## src/rtl/sar_adc_sequencer.sv

```systemverilog
// ============================================================================
// Module : sar_adc_sequencer
// Track/hold and binary-search sequencer for a capacitive-DAC SAR converter.
// Rev    : 1.0
// ============================================================================
`default_nettype none

module sar_adc_sequencer #(
    parameter int CADC_WIDTH   = 10,
    parameter int SAMPLE_TICKS = 2
) (
    input  logic                  CLK,
    input  logic                  RST_N,
    input  logic                  CLK_ADC,
    input  logic                  RSTN_ADC,
    input  logic                  CLRN,
    input  logic                  COMP_IN,
    output logic                  SAMPLE,
    output logic [CADC_WIDTH-1:0] DAC_CODE,
    output logic [CADC_WIDTH-1:0] ADC,
    output logic                  ADC_RDY
);

    localparam int IDXW = (CADC_WIDTH > 1) ? $clog2(CADC_WIDTH) : 1;

    localparam logic [IDXW-1:0]       C_IDX_MSB  = IDXW'(CADC_WIDTH - 1);
    localparam logic [3:0]            C_CNT_LAST = 4'(SAMPLE_TICKS - 1);
    localparam logic [CADC_WIDTH-1:0] C_DAC_MSB  = {1'b1, {(CADC_WIDTH-1){1'b0}}};

    typedef enum logic [1:0] {
        S_IDLE    = 2'd0,
        S_TRACK   = 2'd1,
        S_CONVERT = 2'd2
    } state_t;

    state_t                r_state;
    state_t                w_state_nxt;
    logic                  r_clk_adc_q;
    logic [3:0]            r_cnt;
    logic [3:0]            w_cnt_nxt;
    logic [IDXW-1:0]       r_idx;
    logic [IDXW-1:0]       w_idx_nxt;
    logic [CADC_WIDTH-1:0] r_dac;
    logic [CADC_WIDTH-1:0] w_dac_nxt;
    logic [CADC_WIDTH-1:0] r_adc;
    logic [CADC_WIDTH-1:0] w_adc_nxt;
    logic                  r_rdy;
    logic                  w_rdy_nxt;
    logic                  w_tick;

    // One-cycle strobe per CLK_ADC rising edge, independent of its high time
    assign w_tick = CLK_ADC & ~r_clk_adc_q;

    always_ff @(posedge CLK or negedge RST_N) begin
        if (!RST_N) begin
            r_state     <= S_IDLE;
            r_clk_adc_q <= 1'b0;
            r_cnt       <= '0;
            r_idx       <= C_IDX_MSB;
            r_dac       <= '0;
            r_adc       <= '0;
            r_rdy       <= 1'b0;
        end else begin
            r_state     <= w_state_nxt;
            r_clk_adc_q <= CLK_ADC;
            r_cnt       <= w_cnt_nxt;
            r_idx       <= w_idx_nxt;
            r_dac       <= w_dac_nxt;
            r_adc       <= w_adc_nxt;
            r_rdy       <= w_rdy_nxt;
        end
    end

    always_comb begin
        w_state_nxt = r_state;
        w_cnt_nxt   = r_cnt;
        w_idx_nxt   = r_idx;
        w_dac_nxt   = r_dac;
        w_adc_nxt   = r_adc;
        w_rdy_nxt   = r_rdy;

        if (!RSTN_ADC) begin
            // Abort discards the partial code but keeps the last result
            w_state_nxt = S_IDLE;
            w_cnt_nxt   = '0;
            w_idx_nxt   = C_IDX_MSB;
            w_dac_nxt   = '0;
            w_rdy_nxt   = 1'b0;
        end else begin
            case (r_state)
                S_IDLE: begin
                    w_state_nxt = S_TRACK;
                    w_cnt_nxt   = '0;
                    w_dac_nxt   = '0;
                end
                S_TRACK: begin
                    if (w_tick) begin
                        if (r_cnt == C_CNT_LAST) begin
                            w_state_nxt = S_CONVERT;
                            w_cnt_nxt   = '0;
                            w_dac_nxt   = C_DAC_MSB;
                            w_idx_nxt   = C_IDX_MSB;
                        end else begin
                            w_cnt_nxt = r_cnt + 4'd1;
                        end
                    end
                end
                S_CONVERT: begin
                    if (w_tick) begin
                        w_dac_nxt[r_idx] = COMP_IN;
                        if (r_idx == '0) begin
                            w_adc_nxt   = {r_dac[CADC_WIDTH-1:1], COMP_IN};
                            w_rdy_nxt   = 1'b1;
                            w_state_nxt = S_TRACK;
                            w_cnt_nxt   = '0;
                            w_dac_nxt   = '0;
                            w_idx_nxt   = C_IDX_MSB;
                        end else begin
                            w_dac_nxt[r_idx - 1'b1] = 1'b1;
                            w_idx_nxt               = r_idx - 1'b1;
                        end
                    end
                end
                default: begin
                    w_state_nxt = S_IDLE;
                end
            endcase
        end

        // Clear takes priority over a result landing in the same cycle
        if (!CLRN) begin
            w_adc_nxt = '0;
            w_rdy_nxt = 1'b0;
        end
    end

    assign SAMPLE   = (r_state == S_TRACK);
    assign DAC_CODE = r_dac;
    assign ADC      = r_adc;
    assign ADC_RDY  = r_rdy;

endmodule

`default_nettype wire

```

## config.mk

```make
export PLATFORM = asap7
export DESIGN_NAME = sar_adc_sequencer
export DESIGN_NICKNAME = d
export VERILOG_FILES = /design/src/rtl/sar_adc_sequencer.sv
export SDC_FILE = /design/constraint.sdc
export NUM_CORES = 1
export LEC_CHECK = 0
export BUFFER_PORTS_ARGS = -buffer_cell BUFx2_ASAP7_75t_R
export CAP_MARGIN = 0
export CORE_ASPECT_RATIO = 0.8
export CORE_MARGIN = 1
export CORE_UTILIZATION = 50
export CORNER = BC
export CTS_BUF_LIST = BUFx4_ASAP7_75t_R BUFx8_ASAP7_75t_R BUFx16f_ASAP7_75t_R
export CTS_CLUSTER_SIZE = 40
export DETAILED_ROUTE_END_ITERATION = 8
export GPL_TIMING_DRIVEN = 0
export PLACE_DENSITY = 0.73
export RECOVER_POWER = 25
export SLEW_MARGIN = 0
export SYNTH_ARGS = -nofsm -noshare
export SYNTH_HDL_FRONTEND = slang
export SYNTH_SLANG_ARGS = --single-unit
```

## constraint.sdc

```tcl
# times in ps, capacitances in fF
create_clock -name CLK -period 190 [get_ports CLK]
set_input_delay 38 -clock CLK [delete_from_list [all_inputs] [get_ports CLK]]
set_output_delay 38 -clock CLK [all_outputs]
set_load 2 [all_outputs]
```

==> run_results.csv, run 1 <==
group,metric,value,unit
power,power_frac_comb,0.452,
logic_synthesis,ys_seq_area_frac,0.456,
clock_tree,hold_buffers,0,
power,fin_total_pwr,0.736,mW
grt,grt_pass1_wl,860,um
floorplan,die_h,8.53,um
clock_tree,tritoncts,"built",
floorplan,fp.dieArea,86.6,sq um
sta,clock_skew,1.99,ps
final_layout,antenna_cells,0,
floorplan,initial_core_util,0.529,
logic_synthesis,post_synth.cell_area_avg,0.142,sq um
grt,grt_max_degree,33,
sta,min_period,188,ps
clock_tree,htreeDepth,2,
clock_tree,clockBufferDepth,2,
setup_path,crit_path_end_kind,"register",
power,p_sw_frac,0.386,
setup_path,path_max_fanout,5,
logic_synthesis,async_flop_share,1.00,
clock_tree,cts.clk_slew.worst_paths,15,ps
final_layout,final_util,0.670,
sta,period_share,0.990,
place,place_congestion,0.501,
place,post-dp-hpwl,366,um
clock_tree,cts_root_buf,"BUFx4",
logic_synthesis,post_synth_inst_count,187,
final_layout,drive_gt1_frac,0.323,
setup_path,cp.arrival,214,ps
detailed_routing,vias_per_cell,6.70,
setup_path,rr_startpoint,"r_idx[2]$_DFFE_PN0P_",
setup_path,cp_slowest_cell,"DFFASRHQNx1",
sta,maxSlewViolCount,0,
setup_path,cp-start-kind,"register",
final_layout,multi_input_area,12.1,sq um
setup_path,worstSetupPathType,"register to register",
power,power_density,21900,nW/um^2
setup_path,crit_family,"simple AND/OR/NAND/NOR gates",
sta,finalSetupTns,0,ps
floorplan,fp.dieW,10.2,um
setup_path,cp.required,216,ps
logic_synthesis,synth_seq_cells,32,
grt,gr-usage-m4,0.0277,
power,p_switching,0.284,mW
detailed_routing,routedWlPerCell,1.72,um
setup_path,startpoint,"r_idx[2]$_DFFE_PN0P_",
floorplan,rows,23,
power,ir_drop,9700,uV
setup_path,cp_slowest_stage_delay,45,ps
power,power_leakage,17.3,nW
worst_hold_path,hold_class,"primary input to register",
run,cap_violations,0,
logic_synthesis,syn_area,26.6,sq um
final_layout,area_growth,26.5,%
place,dpl_cell_area,31.4,sq um
sta,setup_violations,0,
grt,grt_overflow,0,
final_layout,fin_area,33.7,sq um
detailed_routing,drt_iter0_drc,32,
logic_synthesis,netlist.area_leader.share,0.456,
clock_tree,cts_sinks,32,
detailed_routing,via_count,2091,
final_layout,final_nets,272,
logic_synthesis,ys_top_cells_by_area,"DFFASRHQNx1 46%, OAI22x1 6.6%, INVx1 6.1%",
setup_path,path_buf_inv,2,
logic_synthesis,synth_largest_area_cell,"DFFASRHQNx1",
power,p_int,0.452,mW
clock_tree,cts_inserted_buffers,5,
outcome,run_status,"finished, final reports clean",
detailed_routing,wl,536,um
final_layout,fillers,296,
sta,slew_headroom,0.664,
worst_hold_path,min_from,"CLK_ADC",
power,clkPwrFrac,0.259,
sta,hold_viol,0,
place,portBuffers,27,
setup_path,path_cells,"AND4x2 > AND3x4 > INVx2 > OR5x1 > BUFx3 > OAI22x1",
logic_synthesis,ys_warn_count,1,
floorplan,coreArea,50.3,sq um
grt,top_usage_layer,"M2",
grt,grt_use_m2,0.197,
logic_synthesis,synth-main-ff-cell,"DFFASRHQNx1",
floorplan,ios,28,
sta,tightest_slew,107,ps
sta,rsz0062_at_grt,"true",
grt,grtUsageTotal,0.0798,
detailed_routing,drtAntennaViolNets,0,
sta,fmax,5320,MHz
logic_synthesis,ys_types,35,
clock_tree,insertion_delay,40,ps
power,power_frac_seq,0.289,
final_layout,seq_area,12.1,sq um
detailed_routing,first_pass_iters,4,
grt,grt_pass1_vias,1841,
detailed_routing,drc,0,
grt,use_m3,0.146,
synthesized netlist by cell type, types with 2 or more instances:
master       count
INVx1           37
DFFASRHQNx1     32
AO21x1          15
OAI22x1         12
NAND2x1          8
OR3x1            8
AND2x2           6
AND3x1           6
AND4x1           5
AOI22x1          5
OA21x2           5
OAI21x1          5
AO32x1           4
OA211x2          4
AO22x1           3
BUFx2            3
BUFx6f           3
NOR2x1           3
AO221x1          2
BUFx4f           2
OA222x2          2
OR2x2            2
OR4x1            2
OR5x1            2
cell type report:
cell class                 instances  share of cell area
inverter                          38              0.0506
sequential                        32               0.360
timing repair buffer              44               0.103
clock buffer                       7              0.0255
multi-input combinational        107               0.359
tie                               32              0.0416
tap                               46              0.0398
buffer                             6              0.0203
sequential cells by signal, indices dropped and copies added (netlist names):
signal and cells:
ADC 10, ADC_RDY 1, DAC_CODE 10, r_clk_adc_q 1
r_state 2, r_idx 4, r_cnt 4
logic make-up (layout without fill, tap and decap cells):
family                 count (synthesis)  after routing  synth area share
flip-flops                            32             32             0.456
AND/OR/NAND/NOR                       47             47             0.167
AO/OA/AOI/OAI                         60             60             0.276
other                                  1             32           0.00164
buffers and inverters                 47             95            0.0997
metal layers:
metal	vias to the layer above	wire length [um]
M1	781	-
M2	1153	207
M3	140	252
M4	17	63
M5	0	13
M6	0	0
M7	-	0
per-stage QoR:
step	cells	hold WS (ps)	worst slack, ps
floorplan	218	12.2	0.0655
global placement	291	37.9	-8.19
detailed placement	291	38.2	-9.15
CTS	307	1.47	-5.18
global route	312	0.808	-1.40
finish	312	1.52	1.90
cells in the final DEF (no fill, tap or decap), types with 6 or more instances in the layout:
cell type	synthesis	final
AND3x1	6	6
TIEHIx1	1	32
AND2x2	6	6
OR3x1	8	8
OAI22x1	12	12
NAND2x1	8	7
DFFASRHQNx1	32	32
AO21x1	15	14
BUFx2	3	28
INVx1	37	35
BUFx3	1	19
worst paths after layout:
kind,cells past startpoint,to,slack [ps]
setup / recovery,6,ADC[1]$_DFFE_PN0P_,2
hold / removal,1,r_clk_adc_q$_DFF_PN0_,2
setup reg to reg,6,ADC[1]$_DFFE_PN0P_,2
hold reg to reg,1,ADC[6]$_DFFE_PN0P_,37
max in group asynchronous,1,r_idx[3]$_DFFE_PN1P_,135
min in group asynchronous,1,ADC[1]$_DFFE_PN0P_,13
power groups by stage:
stage          combinational [mW]  clock [mW]  sequential (mW)
2_1_floorplan               0.238           0            0.219
3_3_place_gp                0.277           0            0.222
3_5_place_dp                0.278           0            0.222
4_1_cts                     0.303       0.194            0.215
5_1_grt                     0.346       0.200            0.215
6_report                    0.333       0.191            0.213
timing repair:
action	4_1_cts	5_1_grt
pin swaps	3	7
setup endpoints to repair	16	17
setup buffers	8	8
gates cloned	1	0
resized for setup	8	2
No activity file was read; power rests on OpenSTA's default activity.
==> inputs of run 2 (changes only) <==
- CTS_CLUSTER_SIZE: 40 -> 30
- HOLD_SLACK_MARGIN: default -> 6.0
- PLACE_DENSITY: 0.73 -> 0.7
- clock period: 190 -> 220 ps (I/O delays scaled with it)
==> run 2 against run 1 <==
Effect of this change:
- final cell count decreased by 3.8%
- hold slack gained 16 ps
- register-to-register slack improved by 6 ps
- combinational power decreased by 28%
- non-clock buffer count decreased by 13
- critical path depth is 1 higher
- sequential cell count unchanged
- critical endpoint is now ADC[6]$_DFFE_PN0P_
==> run_results.csv, run 2 (same netlist as run 1, synthesis figures left out) <==
group,metric,value,unit
outcome,run_status,"finished, final reports clean",
grt,grt_pass1_vias,1741,
clock_tree,clockBufferDepth,2,
final_layout,layout_common_cells,"37 x INVx1, 32 x DFFASRHQNx1, 32 x TIEHIx1",
clock_tree,cts_root_buf,"BUFx4",
final_layout,fillers,320,
clock_tree,cts_setup_buffers,0,
sta,tightest_slew,104,ps
detailed_routing,vias_per_cell,6.63,
detailed_routing,via_count,1990,
clock_tree,insertion_delay,41,ps
grt,grt_max_degree,33,
grt,grt_pass1_wl,819,um
clock_tree,tritoncts,"built",
sta,min_period,212,ps
setup_path,cp.arrival,238,ps
setup_path,cp-start-kind,"register",
final_layout,area_growth,20.6,%
grt,grt_overflow,0,
worst_hold_path,whs_path_depth,2,
place,post-dp-hpwl,363,um
final_layout,final_util,0.638,
setup_path,cp.required,246,ps
power,power_leakage,15.5,nW
sta,period_share,0.963,
final_layout,layout_commonest_cell,"INVx1",
setup_path,worstSetupPathType,"register to register",
run,cap_violations,0,
sta,rsz0062_at_grt,"false",
sta,clock_skew,2.93,ps
detailed_routing,drt_iter0_drc,37,
sta,fmax,4720,MHz
final_layout,antenna_cells,0,
final_layout,final_nets,259,
detailed_routing,drtAntennaViolNets,0,
clock_tree,cts.clk_slew.worst_paths,16,ps
power,ir_drop,6500,uV
sta,finalSetupTns,0,ps
detailed_routing,drc,0,
sta,slew_headroom,0.676,
power,power_density,17800,nW/um^2
floorplan,fp.dieArea,86.6,sq um
grt,grtUsageTotal,0.0759,
final_layout,drive_gt1_frac,0.272,
floorplan,die_h,8.53,um
sta,maxSlewViolCount,0,
sta,hold_viol,0,
clock_tree,cts_inserted_buffers,5,
worst_hold_path,hold_class,"primary input to register",
sta,hold_ws,17.1,ps
setup_path,path_max_fanout,10,
place,portBuffers,27,
sta,setup_violations,0,
clock_tree,htreeDepth,2,
clock_tree,cts_sinks,32,
floorplan,coreArea,50.3,sq um
setup_path,r2r_cells,7,
floorplan,fp.dieW,10.2,um
floorplan,initial_core_util,0.529,
detailed_routing,routedWlPerCell,1.63,um
final_layout,fin_area,32.1,sq um
place,place_congestion,0.507,
detailed_routing,wl,490,um
setup_path,crit_path_end_kind,"register",
place,dpl_cell_area,31.3,sq um
floorplan,rows,23,
floorplan,ios,28,
detailed_routing,first_pass_iters,4,
[run 2: cell types whose count changed in the layout (fill, tap and decap cells not counted), moves of 2 or more]
cell    before  now
BUFx2       28   31
INVx1       35   37
BUFx3       19    1
BUFx4f       0    2
BUFx8        2    0
[run 2: critical path, cell delays in order, from the launching register on]
cell and delay, ps:
DFFASRHQNx1 43, BUFx6f 18, AND4x2 31, AND3x2 29, INVx2 7, OR5x1 35
BUFx6f 19, OAI22x1 12
[run 2: final cells by class]
| class | instances | area (sq um) | share of cell area |
|---|---|---|---|
| Buffer | 9 | 0.977 | 0.0304 |
| Clock buffer | 6 | 0.612 | 0.0191 |
| Clock inverter | 2 | 0.131 | 0.00409 |
| Inverter | 38 | 1.68 | 0.0522 |
| Multi-Input combinational cell | 107 | 11.8 | 0.367 |
| Sequential cell | 32 | 12.1 | 0.378 |
| Tap cell | 46 | 1.34 | 0.0418 |
| Tie cell | 32 | 1.40 | 0.0436 |
| Timing Repair Buffer | 28 | 2.04 | 0.0636 |
[run 2: power by group]
| group | internal [mW] | switching, mW |
|---|---|---|
| combinational | 0.102 | 0.138 |
| sequential | 0.164 | 0.0243 |
| clock | 0.0688 | 0.0758 |
[run 2: worst paths after layout]
path | startpoint | to | slack (ps)
max | r_idx[2]$_DFFE_PN0P_ | ADC[6]$_DFFE_PN0P_ | 8
min | CLK_ADC | r_clk_adc_q$_DFF_PN0_ | 17
max reg2reg | r_idx[2]$_DFFE_PN0P_ | ADC[6]$_DFFE_PN0P_ | 8
min reg2reg | DAC_CODE[8]$_DFFE_PN0P_ | ADC[8]$_DFFE_PN0P_ | 37
max in group asynchronous | RST_N | r_idx[0]$_DFFE_PN1P_ | 156
min in group asynchronous | RST_N | ADC[7]$_DFFE_PN0P_ | 20
[run 2: what timing repair did]
item	in CTS	in global routing
resized for setup	0	0
hold endpoints to repair	1	0
hold buffers	1	0
[run 2: stage by stage]
step	total power, mW	cells	worst slack [ps]
floorplan	0.393	218	21.2
global placement	0.429	291	12.3
detailed placement	0.431	291	12.1
CTS	0.575	300	9.83
global route	0.594	300	5.74
finish	0.572	300	8.25
[run 2: metal layers]
layer	up-vias	global-route usage	wire length (um)
M2	1104	0.198	203
M6	0	0	0
M7	-	0	0
M5	0	0.0237	17
M4	22	0.0330	63
M3	107	0.123	205
M1	757	-	-
==> inputs of run 3 (changes only) <==
- BUFFER_PORTS_ARGS: -buffer_cell BUFx2_ASAP7_75t_R -> -buffer_cell BUFx4_ASAP7_75t_R
==> run 3 against run 2 <==
Effect of this change:
- clock power up 6%
- core utilization is 1.5 points higher
- count of clock-buffer cells in the layout did not move
- via count up 1.4%
- first-iteration DRC count is 51% higher
- hold slack lost 8.0 ps
- worst setup slack worse by 0.51 ps
- die area unchanged
- sequential power about the same
- sequential cell count stayed put
- sequential share of layout area fell by 0.86 points
- critical endpoint is now ADC[7]$_DFFE_PN0P_
==> run_results.csv, run 3 (same netlist as run 1, synthesis figures left out) <==
group,metric,value,unit
floorplan,ios,28,
grt,grt_pass1_vias,1800,
detailed_routing,drc,0,
sta,rsz0062_at_grt,"false",
final_layout,area_growth,23.4,%
power,p_sw_frac,0.407,
floorplan,fp.dieW,10.2,um
floorplan,fp.dieArea,86.6,sq um
floorplan,rows,23,
setup_path,cp.arrival,238,ps
detailed_routing,drt_iter0_drc,56,
detailed_routing,routedWlPerCell,1.72,um
detailed_routing,wl,513,um
setup_path,regToRegEndpoint,"ADC[7]$_DFFE_PN0P_",
sta,clock_skew,1.97,ps
setup_path,cp.required,246,ps
setup_path,path_max_fanout,10,
clock_tree,cts_root_buf,"BUFx4",
sta,fmax,4710,MHz
clock_tree,cts_sinks,32,
sta,period_share,0.965,
power,power_density,17900,nW/um^2
setup_path,cp-start-kind,"register",
run,cap_violations,0,
setup_path,cp_slowest_stage_delay,43,ps
worst_hold_path,hold_end,"r_clk_adc_q$_DFF_PN0_",
clock_tree,htreeDepth,2,
setup_path,worstSetupPathType,"register to register",
setup_path,r2r_cells,7,
worst_hold_path,whs_path_depth,1,
clock_tree,cts_setup_buffers,0,
detailed_routing,drtAntennaViolNets,0,
grt,grt_max_degree,33,
grt,grt_overflow,0,
power,p_switching,0.240,mW
worst_hold_path,hold_class,"primary input to register",
power,p_int,0.349,mW
clock_tree,tritoncts,"built",
clock_tree,insertion_delay,40,ps
detailed_routing,first_pass_iters,2,
floorplan,die_h,8.53,um
detailed_routing,vias_per_cell,6.75,
sta,hold_viol,0,
sta,finalSetupTns,0,ps
clock_tree,cts.clk_slew.worst_paths,15,ps
setup_path,worst-r2r-setup-slack,8,ps
power,power_frac_seq,0.321,
place,place_congestion,0.526,
floorplan,initial_core_util,0.529,
clock_tree,clockBufferDepth,2,
place,portBuffers,27,
outcome,run_status,"finished, final reports clean",
grt,grt_pass1_wl,842,um
sta,min_period,212,ps
setup_path,rr_startpoint,"r_idx[1]$_DFFE_PN0P_",
clock_tree,hold_buffers,0,
grt,grtUsageTotal,0.0782,
setup_path,crit_path_end_kind,"register",
final_layout,antenna_cells,0,
final_layout,layout_common_cells,"37 x INVx1, 32 x DFFASRHQNx1, 32 x TIEHIx1",
final_layout,layout_commonest_cell,"INVx1",
sta,maxSlewViolCount,0,
clock_tree,cts_resized,0,
clock_tree,cts_inserted_buffers,5,
floorplan,coreArea,50.3,sq um
sta,hold_ws,9.09,ps
power,ir_drop,7480,uV
power,power_frac_comb,0.420,
setup_path,cp_slowest_cell,"DFFASRHQNx1",
worst_hold_path,min_from,"CLK_ADC",
detailed_routing,via_count,2018,
sta,tightest_slew,112,ps
power,power_leakage,16.5,nW
final_layout,drive_gt1_frac,0.269,
final_layout,final_nets,258,
power,clkPwrFrac,0.259,
sta,setup_violations,0,
place,post-dp-hpwl,387,um
setup_path,path_cells,"BUFx4f > AND4x2 > AND3x2 > INVx2 > OR5x1 > BUFx6f > OAI22x1",
sta,slew_headroom,0.650,
-- run 3: final cells by class --
class,instances,area (sq um)
clock inverters,2,0.117
clock buffers,6,0.685
tie cells,32,1.40
fillers,281,17.5
flip-flops and latches,32,12.1
well taps,46,1.34
inverters,38,1.68
repair buffers,27,2.73
multi-input cells,107,11.8
plain buffers,9,0.977
-- run 3: worst max-delay path by stage --
stage | startpoint | endpoint | slack [ps] | cells past startpoint
2_1_floorplan | r_idx[2]$_DFFE_PN0P_ | ADC[7]$_DFFE_PN0P_ | 21 | 7
3_3_place_gp | r_idx[2]$_DFFE_PN0P_ | ADC[6]$_DFFE_PN0P_ | 13 | 7
3_5_place_dp | r_idx[1]$_DFFE_PN0P_ | ADC[0]$_DFFE_PN0P_ | 10 | 7
4_1_cts | r_idx[1]$_DFFE_PN0P_ | ADC[1]$_DFFE_PN0P_ | 9 | 7
5_1_grt | r_idx[1]$_DFFE_PN0P_ | ADC[6]$_DFFE_PN0P_ | 4 | 7
6_report | r_idx[1]$_DFFE_PN0P_ | ADC[7]$_DFFE_PN0P_ | 8 | 7
-- run 3: metrics by stage --
| step | total power, mW | cells | util | worst slack [ps] | area, sq um |
|---|---|---|---|---|---|
| 2_1_floorplan | 0.393 | 218 | - | 21.2 | 28.0 |
| 5_1_grt | 0.611 | 299 | 0.653 | 4.11 | 32.8 |
| 6_report | 0.589 | 299 | 0.653 | 7.74 | 32.8 |
| 3_5_place_dp | 0.439 | 291 | 0.638 | 10.4 | 32.1 |
| 4_1_cts | 0.590 | 299 | 0.654 | 9.15 | 32.9 |
| 3_3_place_gp | 0.434 | 291 | 0.638 | 13.1 | 32.1 |
-- run 3: per-layer routing --
metal	track usage	vias to the layer above	wire (um)
M7	0	-	0
M3	0.145	155	240
M2	0.188	1087	195
M5	0.0248	0	14
M6	0	0	0
M1	-	755	-
M4	0.0268	21	61
-- run 3: critical path: cells and delay by family (launching register included) --
| kind | cells | cell delay, ps |
|---|---|---|
| compound gates | 1 | 12 |
| buf+inv | 3 | 45 |
| flops | 1 | 43 |
| simple gates | 3 | 94 |
-- run 3: power by group through the flow --
| stage | registers [mW] | clock network, mW | logic, mW |
|---|---|---|---|
| final | 0.189 | 0.153 | 0.247 |
| after global routing | 0.190 | 0.162 | 0.259 |
| after CTS | 0.189 | 0.154 | 0.247 |
| after detailed placement | 0.192 | 0 | 0.247 |
| after global placement | 0.191 | 0 | 0.243 |
| after floorplan | 0.189 | 0 | 0.204 |
